[src/rtl/mips_cpu_bus_pkg.sv]
// rtl/mips_cpu_bus_pkg.sv - shared state encoding and bus geometry helpers for the MIPS bus bridge
package mips_cpu_bus_pkg;

  typedef enum logic [2:0] {
    FETCH,
    DECODE,
    MEM,
    COMMIT,
    HALT
  } state_t;

  // Shifted left by log2(lanes) and truncated to ADDR_W to form the word-alignment mask.
  localparam logic [63:0] ALIGN_ONES = '1;

  function automatic int byte_lanes(input int data_w);
    return data_w / 8;
  endfunction

endpackage

[src/rtl/mips_cpu_bus_timer.sv]
// rtl/mips_cpu_bus_timer.sv - consecutive wait-cycle counter; expired flags the LIMIT-th stalled cycle
module mips_cpu_bus_timer #(
  parameter int LIMIT = 1024
) (
  input  logic clk,
  input  logic reset,
  input  logic clear,
  input  logic incr,
  output logic expired
);

  generate
    if (LIMIT == 0) begin : g_off
      assign expired = 1'b0;
    end else begin : g_on
      localparam int CW = (LIMIT > 1) ? $clog2(LIMIT) : 1;
      logic [CW-1:0] count;

      always_ff @(posedge clk) begin
        if (!reset || clear) begin
          count <= '0;
        end else if (incr) begin
          count <= count + 1'b1;
        end
      end

      // The current stalled cycle is the LIMIT-th one when LIMIT-1 have already been counted.
      assign expired = incr && (count == CW'(LIMIT - 1));
    end
  endgenerate

endmodule

[src/rtl/mips_cpu_bus_bridge.sv]
// rtl/mips_cpu_bus_bridge.sv - sequences MIPS fetch/decode/mem/commit over one waitrequest-style bus
module mips_cpu_bus_bridge
  import mips_cpu_bus_pkg::*;
#(
  parameter int ADDR_W  = 32,
  parameter int DATA_W  = 32,
  parameter int TIMEOUT = 1024,
  parameter int COUNT_W = 32
) (
  input  logic                   clk,
  input  logic                   reset,
  input  logic                   core_active,
  output logic                   core_clk_enable,
  input  logic [ADDR_W-1:0]      core_instr_address,
  output logic [DATA_W-1:0]      core_instr_readdata,
  input  logic [ADDR_W-1:0]      core_data_address,
  input  logic                   core_data_read,
  input  logic                   core_data_write,
  input  logic [DATA_W/8-1:0]    core_data_byteenable,
  input  logic [DATA_W-1:0]      core_data_writedata,
  output logic [DATA_W-1:0]      core_data_readdata,
  output logic [ADDR_W-1:0]      bus_address,
  output logic                   bus_read,
  output logic                   bus_write,
  output logic [DATA_W/8-1:0]    bus_byteenable,
  output logic [DATA_W-1:0]      bus_writedata,
  input  logic                   bus_waitrequest,
  input  logic [DATA_W-1:0]      bus_readdata,
  output logic                   bus_error,
  output logic [COUNT_W-1:0]     instr_count
);

  localparam int LANES = byte_lanes(DATA_W);
  localparam logic [ADDR_W-1:0] ADDR_MASK = ADDR_W'(ALIGN_ONES << $clog2(LANES));

  state_t state, state_next;

  logic [DATA_W-1:0]   instr_q;
  logic [DATA_W-1:0]   rdata_q;
  logic                err_q;
  logic [COUNT_W-1:0]  count_q;

  logic                rd, wr, clk_en;
  logic [ADDR_W-1:0]   addr;
  logic [LANES-1:0]    be;
  logic [DATA_W-1:0]   wd;
  logic                timer_clear, expired;
  logic                capture_instr, capture_data, fail;

  mips_cpu_bus_timer #(
    .LIMIT (TIMEOUT)
  ) u_timer (
    .clk     (clk),
    .reset   (reset),
    .clear   (timer_clear),
    .incr    ((rd || wr) && bus_waitrequest),
    .expired (expired)
  );

  // Strobes and address come from state and core requests only; waitrequest steers next state.
  always_comb begin
    state_next    = state;
    rd            = 1'b0;
    wr            = 1'b0;
    addr          = '0;
    be            = '0;
    wd            = '0;
    clk_en        = 1'b0;
    timer_clear   = 1'b1;
    capture_instr = 1'b0;
    capture_data  = 1'b0;
    fail          = 1'b0;
    case (state)
      FETCH: begin
        if (!core_active) begin
          state_next = HALT;
        end else begin
          rd          = 1'b1;
          addr        = core_instr_address & ADDR_MASK;
          be          = '1;
          timer_clear = 1'b0;
          if (expired) begin
            fail       = 1'b1;
            state_next = HALT;
          end else if (!bus_waitrequest) begin
            capture_instr = 1'b1;
            state_next    = DECODE;
          end
        end
      end
      DECODE: begin
        state_next = (core_data_read || core_data_write) ? MEM : COMMIT;
      end
      MEM: begin
        wr          = core_data_write;
        rd          = core_data_read && !core_data_write;
        addr        = core_data_address & ADDR_MASK;
        be          = core_data_byteenable;
        wd          = core_data_write ? core_data_writedata : '0;
        timer_clear = 1'b0;
        if (expired) begin
          fail       = 1'b1;
          state_next = HALT;
        end else if (!bus_waitrequest) begin
          capture_data = rd;
          state_next   = COMMIT;
        end
      end
      COMMIT: begin
        clk_en     = 1'b1;
        state_next = FETCH;
      end
      default: begin
        state_next = HALT;
      end
    endcase
  end

  always_ff @(posedge clk) begin
    if (!reset) begin
      state   <= FETCH;
      instr_q <= '0;
      rdata_q <= '0;
      err_q   <= 1'b0;
      count_q <= '0;
    end else begin
      state <= state_next;
      if (capture_instr) instr_q <= bus_readdata;
      if (capture_data)  rdata_q <= bus_readdata;
      if (fail)          err_q   <= 1'b1;
      if (clk_en)        count_q <= count_q + 1'b1;
    end
  end

  assign core_clk_enable     = reset && clk_en;
  assign core_instr_readdata = reset ? instr_q : '0;
  assign core_data_readdata  = reset ? rdata_q : '0;
  assign bus_address         = reset ? addr : '0;
  assign bus_read            = reset && rd;
  assign bus_write           = reset && wr;
  assign bus_byteenable      = reset ? be : '0;
  assign bus_writedata       = reset ? wd : '0;
  assign bus_error           = reset && err_q;
  assign instr_count         = reset ? count_q : '0;

endmodule

[config.mk]
export PLATFORM = asap7
export DESIGN_NAME = mips_cpu_bus_bridge
export DESIGN_NICKNAME = d
export VERILOG_FILES = /design/src/rtl/mips_cpu_bus_pkg.sv /design/src/rtl/mips_cpu_bus_timer.sv /design/src/rtl/mips_cpu_bus_bridge.sv
export SDC_FILE = /design/constraint.sdc
export NUM_CORES = 1
export LEC_CHECK = 0
export BUFFER_PORTS_ARGS = -buffer_cell BUFx4_ASAP7_75t_R
export CAP_MARGIN = 20
export CORE_MARGIN = 1
export CORE_UTILIZATION = 25
export CORNER = TC
export DETAILED_ROUTE_END_ITERATION = 7
export PLACE_DENSITY = 0.5
export SKIP_LAST_GASP = 1
export SLEW_MARGIN = 20
export SYNTH_ARGS = -nofsm -noshare
export SYNTH_HDL_FRONTEND = slang
export SYNTH_HIERARCHICAL = 1
export SYNTH_MINIMUM_KEEP_SIZE = 0
export SYNTH_SLANG_ARGS = --single-unit
[constraint.sdc]
# times in ps, capacitances in fF
create_clock -name clk -period 920 [get_ports clk]
set_input_delay 46 -clock clk [delete_from_list [all_inputs] [get_ports clk]]
set_output_delay 46 -clock clk [all_outputs]
set_load 1 [all_outputs]
==> impl_metrics.yaml, run 1 <==
detailed_routing:
  vias: 7260
  avgViaCountPerCell: 6.60
  wl_m4_um: 166
  wl_per_cell_um: 2.34
  dr.pass1.iters: 2
  drt_iter0_drc: 118
  wl_m2_um: 998
  m3_length_um: 1080
  drc: 0
  routed_wl_um: 2570
  ant_nets: 0
clocking:
  clk_path_buf_depth: 2
  cts_made_buffers: 9
  cts-hold-fix-buffers: 0
  clock_latency_ps: 72
  cts_root_buffer: "BUFx4"
  cts_tree: "done"
  h-tree-depth: 3
  cts_setup_buffers: 0
  clock_sinks: 110
  clk_pin_slew_ps: 33
  post_cts_resized: 0
power_and_ir_drop:
  power_frac_seq: 0.536
  peakVddDrop_v: 0.000667
  swShare: 0.278
  p_comb_frac: 0.187
  p_int_mw: 0.201
  p_leak_nw: 132
  switchingPower_mw: 0.0771
  finalPower_mw: 0.278
  cellPowerDensity_nw_per_um2: 2300
  clockPowerShare: 0.277
global_route:
  grt_pass1_wl_um: 3800
  grt_max_degree: 78
  grt_pass1_vias: 7014
  grt_overflow: 0
  grtUsageTotal: 0.0695
floorplan:
  rows: 69
  die_area_sq_um: 433
  start_util: 0.253
  fp.dieH_um: 20.8
  coreArea_sq_um: 349
  fp.dieW_um: 20.8
  pin_count: 306
layout:
  drive_gt1_frac: 0.550
  instances_no_fill: 1100
  final_common_cell: "BUFx4"
  utilization: 0.346
  nets: 1095
  antenna_cells: 0
  area_growth_pct: 36.6
  final_cell_mix: "BUFx4 (308), DFFHQNx1 (110), AND2x2 (99), NOR2x1 (87), NAND2x1 (72)"
  post-route-cell-area_sq_um: 121
sta:
  tightest_slew_ps: 221
  finalHoldViolCount: 0
  tns_ps: 0
  slew_viol_final: 0
  period_share: 0.721
  fin_crit_ps: 664
  clock_skew_ps: 7.92
  rsz0062_at_grt: "no"
  maxSlewHeadroom: 0.309
  fin_hold_ws_ps: 7.58
  timing.final.ws_setup_ps: 256
  max_freq_mhz: 1510
  setup_violations: 0
worst_setup_path:
  path_max_fanout: 44
  cp-start-kind: "flop"
  crit_chain: "NAND2x1 > NOR2x1 > OA21x2 > OA21x2 > INVx1 > OR4x1 > OR4x1 > INVx1 > OR5x1 > BUFx6f > NAND2x1 > OA211x2"
  endpoint_kind: "flop"
  r2r-start: "state[0]"
  worst_path_max_delay_cell: "NOR2x1"
  critPathKind: "reg -> reg"
  path_buf_inv: 3
  critPathRequiredTime_ps: 987
  path_delay_family: "simple AND/OR/NAND/NOR gates"
  setup.worst_path.start: "state[0]"
  crit_arrival_ps: 731
  critPathMaxStageDelay_ps: 102
run_status:
  status: "finished clean"
synth:
  ys_warn_count: 33
  ys_seq_area_frac: 0.363
  syn_area_sq_um: 88.3
  synth_seq_cells: 110
  synth_area_per_cell_sq_um: 0.126
  synth.distinct_cells: 32
  syn_inst: 702
placed_design:
  port_buffers: 299
  place.gp.congestion: 0.558
  dp.cells: 1084
  post_dp_cell_area_sq_um: 119
  dp_worst_setup_slack_ps: 268
  hpwlAfterDp_um: 1910
min_path:
  hold_class: "in -> reg"
  min_from: "bus_waitrequest"
job:
  drv_cap: 0
tightest hold or removal path: cells and delay by family:
| family | cells | cell delay (ps) |
|---|---|---|
| buffers and inverters | 1 | 21 |
| and+or+nand+nor | 1 | 17 |
| AOI/OAI and AO/OA | 1 | 9 |
area by class of cell:
| type | count | area, sq um |
|---|---|---|
| Fill cell | 1763 | 228 |
| Multi-Input combinational cell | 505 | 50.5 |
| Sequential cell | 110 | 32.1 |
| Timing Repair Buffer | 303 | 30.9 |
| Tap cell | 138 | 4.02 |
| Inverter | 26 | 1.17 |
| Clock buffer | 10 | 0.991 |
| Clock inverter | 6 | 0.860 |
| Tie cell | 2 | 0.0875 |
sequential cells by signal, summed over array words and instances (netlist names):
signal,cells
err_q,1
state,3
count_q,32
rdata_q,32
u_timer/g_on.count,10
instr_q,32
power groups by stage:
stage / sequential [mW] / combinational (mW) / clock (mW)
after global placement: 0.155 / 0.0526 / 0
after floorplan: 0.155 / 0.0275 / 0
final: 0.149 / 0.0520 / 0.0770
after detailed placement: 0.155 / 0.0524 / 0
after CTS: 0.149 / 0.0527 / 0.0796
after global routing: 0.149 / 0.0548 / 0.0831
worst paths after layout:
path | to | slack, ps | cells after the start
worst max-delay path | rdata_q[17] | 256 | 12
worst min-delay path | state[0] | 8 | 3
worst min register to register | state[1] | 63 | 1
worst max register to register | rdata_q[17] | 256 | 12
Yosys cell counts (all sizes together):
cell type    n  area share
INV         26       0.013
TIELO        1     0.00050
OAI21       16       0.021
AND2        99       0.098
XOR2         2      0.0036
AO22        30       0.045
OR2         13       0.014
AOI21        5      0.0066
DFFHQN     110        0.36
NAND2       72       0.071
NOR2        87       0.086
AND4         2      0.0023
OA21         7      0.0081
OA211       66       0.087
NOR3         2      0.0036
OR3         26       0.026
OA31         1      0.0025
XNOR2       15       0.027
AND3        22       0.022
OR4         21       0.024
OR5          9       0.012
AO21         9      0.0091
BUF         60       0.051
AOI211       1      0.0020
kinds of logic after synthesis:
group / Yosys count / synth area share
other: 1 / 0.000495
and+or+nand+nor: 353 / 0.360
xor gates and xnor gates: 17 / 0.0310
buffers and inverters: 86 / 0.0644
DFF: 110 / 0.363
AOI/OAI and AO/OA: 135 / 0.181
metal layers:
| layer | vias up | global-route usage | share of wire |
|---|---|---|---|
| M4 | 281 | 0.0239 | 0.065 |
| M1 | 2884 | - | - |
| M7 | - | 0 | 0 |
| M6 | 0 | 0 | 0 |
| M3 | 430 | 0.125 | 0.42 |
| M5 | 0 | 0.0470 | 0.12 |
| M2 | 3665 | 0.148 | 0.39 |
No activity file was read; power rests on OpenSTA's default activity.
==> run 2: changes to the inputs <==
==> constraint.sdc (replaced) <==
# times in ps, capacitances in fF
create_clock -name clk -period 640 [get_ports clk]
set_input_delay 32 -clock clk [delete_from_list [all_inputs] [get_ports clk]]
set_output_delay 32 -clock clk [all_outputs]
set_load 1 [all_outputs]
==> impl_metrics.yaml, run 2 (same netlist as run 1, synthesis figures left out) <==
run_status:
  status: "finished clean"
worst_setup_path:
  endpoint_kind: "flop"
  setup.worst_path.start: "state[0]"
  reg2regPathDepth: 12
  critPathKind: "reg -> reg"
  critPathRequiredTime_ps: 706
  ff2ff_setup_slack_ps: 123
  r2r-start: "state[0]"
  path_max_fanout: 26
  cp-start-kind: "flop"
  crit_arrival_ps: 583
layout:
  largestRegisters: "count_q x32, instr_q x32, rdata_q x32"
  area_growth_pct: 41.4
  final_cell_mix: "BUFx4 (308), DFFHQNx1 (110), AND2x2 (99), NOR2x1 (87), NAND2x1 (72)"
  utilization: 0.358
  final_common_cell: "BUFx4"
  fillers: 1708
  instances_no_fill: 1140
  nets: 1136
  drive_gt1_frac: 0.568
  antenna_cells: 0
  post-route-cell-area_sq_um: 125
floorplan:
  pin_count: 306
  die_area_sq_um: 433
  fp.dieW_um: 20.8
  start_util: 0.253
  fp.dieH_um: 20.8
  coreArea_sq_um: 349
  rows: 69
detailed_routing:
  wl_per_cell_um: 2.24
  drc: 0
  avgViaCountPerCell: 6.59
  dr.pass1.iters: 3
  ant_nets: 0
  vias: 7511
  drt_iter0_drc: 113
  m3_length_um: 1120
  routed_wl_um: 2550
  wl_m2_um: 999
  wl_m4_um: 161
clocking:
  h-tree-depth: 3
  post_cts_resized: 0
  clk_path_buf_depth: 2
  cts_setup_buffers: 0
  clk_pin_slew_ps: 34
  cts_tree: "done"
  clock_latency_ps: 72
  cts_made_buffers: 9
  clock_sinks: 110
  cts-hold-fix-buffers: 34
  cts_root_buffer: "BUFx4"
global_route:
  grt_pass1_wl_um: 3810
  grtUsageTotal: 0.0695
  grt_overflow: 0
  grt_max_degree: 84
  grt_pass1_vias: 7072
placed_design:
  place.gp.congestion: 0.567
  post_dp_cell_area_sq_um: 120
  hpwlAfterDp_um: 1930
  dp.cells: 1091
  port_buffers: 299
  dp_worst_setup_slack_ps: 126
min_path:
  hold_class: "in -> reg"
  whs_path_depth: 3
  min_from: "bus_readdata[28]"
sta:
  setup_violations: 0
  clock_skew_ps: 7.20
  rsz0062_at_grt: "no"
  fin_hold_ws_ps: 14.5
  slew_viol_final: 0
  period_share: 0.808
  fin_crit_ps: 517
  timing.final.ws_setup_ps: 123
  tns_ps: 0
  finalHoldViolCount: 0
  max_freq_mhz: 1930
  tightest_slew_ps: 226
  maxSlewHeadroom: 0.295
power_and_ir_drop:
  cellPowerDensity_nw_per_um2: 3460
  p_leak_nw: 137
  finalPower_mw: 0.432
  peakVddDrop_v: 0.00120
job:
  drv_cap: 0
## run 2: changes by cell type in the layout (fill, tap and decap cells not counted), moves of 2 or more
cell,delta
BUFx2,+33
BUFx24,+2
BUFx3,+3
BUFx6f,+4
INVx5,-2
## run 2: where the power goes
part | internal, mW | switching [mW] | leakage (nW)
Combinational | 0.0485 | 0.0305 | 110
Sequential | 0.209 | 0.00482 | 24.2
Clock | 0.0664 | 0.0726 | 3.21
## run 2: worst max-delay path, cell delays in order (launching register included)
cell	delay [ps]
DFFHQNx1	85
NAND2x1	28
NOR2x1	19
OA21x2	24
OA21x2	22
INVx1	23
OR4x1	46
OR4x1	40
INVx1	24
OR5x1	86
BUFx6f	53
NAND2x1	12
OA211x2	37
## run 2: metal layers
metal,vias to the layer above,global-route usage,part of all wire
M3,445,0.126,0.44
M5,0,0.0408,0.11
M4,284,0.0229,0.063
M1,2965,-,-
M2,3817,0.154,0.39
M6,0,0,0
M7,-,0,0
## run 2: final cells by class
type                            count  area [sq um]  share of cell area
Tap cell                          138          4.02              0.0322
Clock inverter                      3         0.744             0.00595
Clock buffer                       12          2.00              0.0160
Sequential cell                   110          32.1               0.257
Inverter                           26          1.17             0.00934
Multi-Input combinational cell    505          50.5               0.405
Tie cell                            2        0.0875            0.000701
Timing Repair Buffer              344          34.2               0.274
## run 2: path summary, 6_finish.rpt
kind / to
worst min register to register: state[1]
worst max-delay path: instr_q[9]
worst max register to register: instr_q[9]
worst min-delay path: rdata_q[28]
==> run 3: changes to the inputs <==
==> constraint.sdc (replaced) <==
# times in ps, capacitances in fF
create_clock -name clk -period 520 [get_ports clk]
set_input_delay 26 -clock clk [delete_from_list [all_inputs] [get_ports clk]]
set_output_delay 26 -clock clk [all_outputs]
set_load 1 [all_outputs]
==> impl_metrics.yaml, run 3 (same netlist as run 1, synthesis figures left out) <==
min_path:
  hold_class: "in -> reg"
  whs_path_depth: 3
layout:
  largestRegisters: "count_q x32, instr_q x32, rdata_q x32"
  ff_latch_area_sq_um: 32.1
  area_growth_pct: 40.4
  nets: 1135
  final_common_cell: "BUFx4"
  fillers: 1727
  final_cell_mix: "BUFx4 (308), DFFHQNx1 (110), AND2x2 (99), NOR2x1 (87), NAND2x1 (72)"
  drive_gt1_frac: 0.568
  utilization: 0.355
  antenna_cells: 0
  multiInputGateArea_sq_um: 50.5
clocking:
  clock_sinks: 110
  h-tree-depth: 3
  clk_path_buf_depth: 2
  clock_latency_ps: 71
  clk_pin_slew_ps: 37
  cts_tree: "done"
  cts_made_buffers: 9
  post_cts_resized: 0
  cts_root_buffer: "BUFx4"
worst_setup_path:
  reg2regPathDepth: 11
  r2r-start: "state[0]"
  ff2ff_setup_slack_ps: 33
  critPathRequiredTime_ps: 575
  critPathKind: "reg -> reg"
  crit_chain: "NAND2x1 > NOR2x1 > OA21x2 > OA21x2 > INVx1 > OR4x1 > OR4x1 > INVx1 > OR5x1 > BUFx6f > OA211x2"
  path_delay_family: "simple AND/OR/NAND/NOR gates"
  critPathMaxStageDelay_ps: 87
  worst_path_max_delay_cell: "DFFHQNx1"
  endpoint_kind: "flop"
  path_max_fanout: 64
  crit_arrival_ps: 542
  setup.worst_path.start: "state[0]"
  cp-start-kind: "flop"
  cp_num_cells: 11
  crit_end: "rdata_q[17]"
  regToRegEndpoint: "rdata_q[17]"
  path_buf_inv: 3
job:
  drv_cap: 0
detailed_routing:
  wl_m4_um: 162
  drt_iter0_drc: 175
  drc: 0
  ant_nets: 0
  wl_m2_um: 1010
  routed_wl_um: 2550
  vias: 7487
  dr.pass1.iters: 4
  m3_length_um: 1090
  wl_per_cell_um: 2.24
  avgViaCountPerCell: 6.57
floorplan:
  die_area_sq_um: 433
  pin_count: 306
  fp.dieW_um: 20.8
  rows: 69
  coreArea_sq_um: 349
  start_util: 0.253
  fp.dieH_um: 20.8
sta:
  finalHoldViolCount: 0
  period_share: 0.937
  maxSlewHeadroom: 0.312
  slew_viol_final: 0
  max_freq_mhz: 2050
  rsz0062_at_grt: "no"
  setup_violations: 0
  clock_skew_ps: 5.87
  fin_crit_ps: 487
  tightest_slew_ps: 220
  tns_ps: 0
global_route:
  grt_overflow: 0
  grtUsageTotal: 0.0694
  grt_max_degree: 87
  grt_pass1_vias: 7139
  grt_pass1_wl_um: 3800
power_and_ir_drop:
  power_frac_seq: 0.526
  p_comb_frac: 0.194
  p_leak_nw: 135
  clockPowerShare: 0.280
  finalPower_mw: 0.500
  peakVddDrop_v: 0.00134
  cellPowerDensity_nw_per_um2: 4030
  p_int_mw: 0.360
  switchingPower_mw: 0.140
  swShare: 0.281
placed_design:
  hpwlAfterDp_um: 1920
  port_buffers: 299
  place.gp.congestion: 0.562
run_status:
  status: "finished clean"
[run 3: cell count changes in the layout (fill, tap and decap cells not counted)]
cell | before | now
INVx6 | 0 | 2
BUFx10 | 1 | 0
BUFx2 | 34 | 38
CKINVDCx8 | 0 | 1
INVx8 | 0 | 1
CKINVDCx6p67 | 1 | 0
INVx3 | 2 | 1
BUFx3 | 6 | 4
INVx5 | 0 | 1
BUFx6f | 5 | 3
BUFx24 | 2 | 0
[run 3: timing repair]
item / CTS / global route
setup buffers: 0 / 0
hold buffers: 34 / 3
endpoints found under the setup margin: 0 / 0
hold endpoints to repair: 65 / 5
[run 3: worst register-to-register path, stage by stage, from the launching register on]
cell	delay [ps]
DFFHQNx1	87
NAND2x1	30
NOR2x1	19
OA21x2	24
OA21x2	23
INVx1	23
OR4x1	47
OR4x1	40
INVx1	23
OR5x1	31
BUFx6f	38
OA211x2	87
[run 3: layout make-up]
type                            count  share of cell area
Multi-Input combinational cell    505               0.408
Timing Repair Buffer              343               0.274
Sequential cell                   110               0.259
Tap cell                          138              0.0325
Inverter                           26             0.00941
Clock inverter                      6             0.00905
Clock buffer                       10             0.00800
Tie cell                            2            0.000705
[run 3: worst min path at each step]
| stage | start | slack (ps) | endpoint |
|---|---|---|---|
| 2_1_floorplan | reset | 29 | u_timer/g_on.count[0] |
| 3_3_place_gp | state[2] | 65 | state[1] |
| 3_5_place_dp | state[2] | 65 | state[1] |
| 4_1_cts | bus_readdata[28] | 2 | rdata_q[28] |
| 5_1_grt | bus_readdata[29] | 0.08 | instr_q[29] |
| 6_report | bus_readdata[13] | 5 | instr_q[13] |
[run 3: stage by stage]
stage                     area (sq um)  hold slack (ps)  std cells  setup slack, ps
after floorplan                   88.4             28.6        703             29.3
after global placement             119             64.8       1087             55.7
after detailed placement           119             64.9       1087             54.0
after CTS                          124             1.88       1137             45.7
after global routing               124           0.0786       1140             18.0
final                              124             5.41       1140             32.8
[run 3: power by group through the flow]
stage	combinational [mW]	clock [mW]	sequential (mW)
floorplan	0.0486	0	0.274
global placement	0.0930	0	0.275
detailed placement	0.0928	0	0.275
CTS	0.0978	0.145	0.263
global route	0.102	0.151	0.264
finish	0.0969	0.140	0.263
[run 3: routing by layer]
layer | GRT usage | up-vias | part of all wire
M1 | - | 2965 | -
M2 | 0.151 | 3812 | 0.40
M3 | 0.125 | 429 | 0.43
M4 | 0.0240 | 281 | 0.064
M5 | 0.0424 | 0 | 0.11
M6 | 0 | 0 | 0
M7 | 0 | - | 0
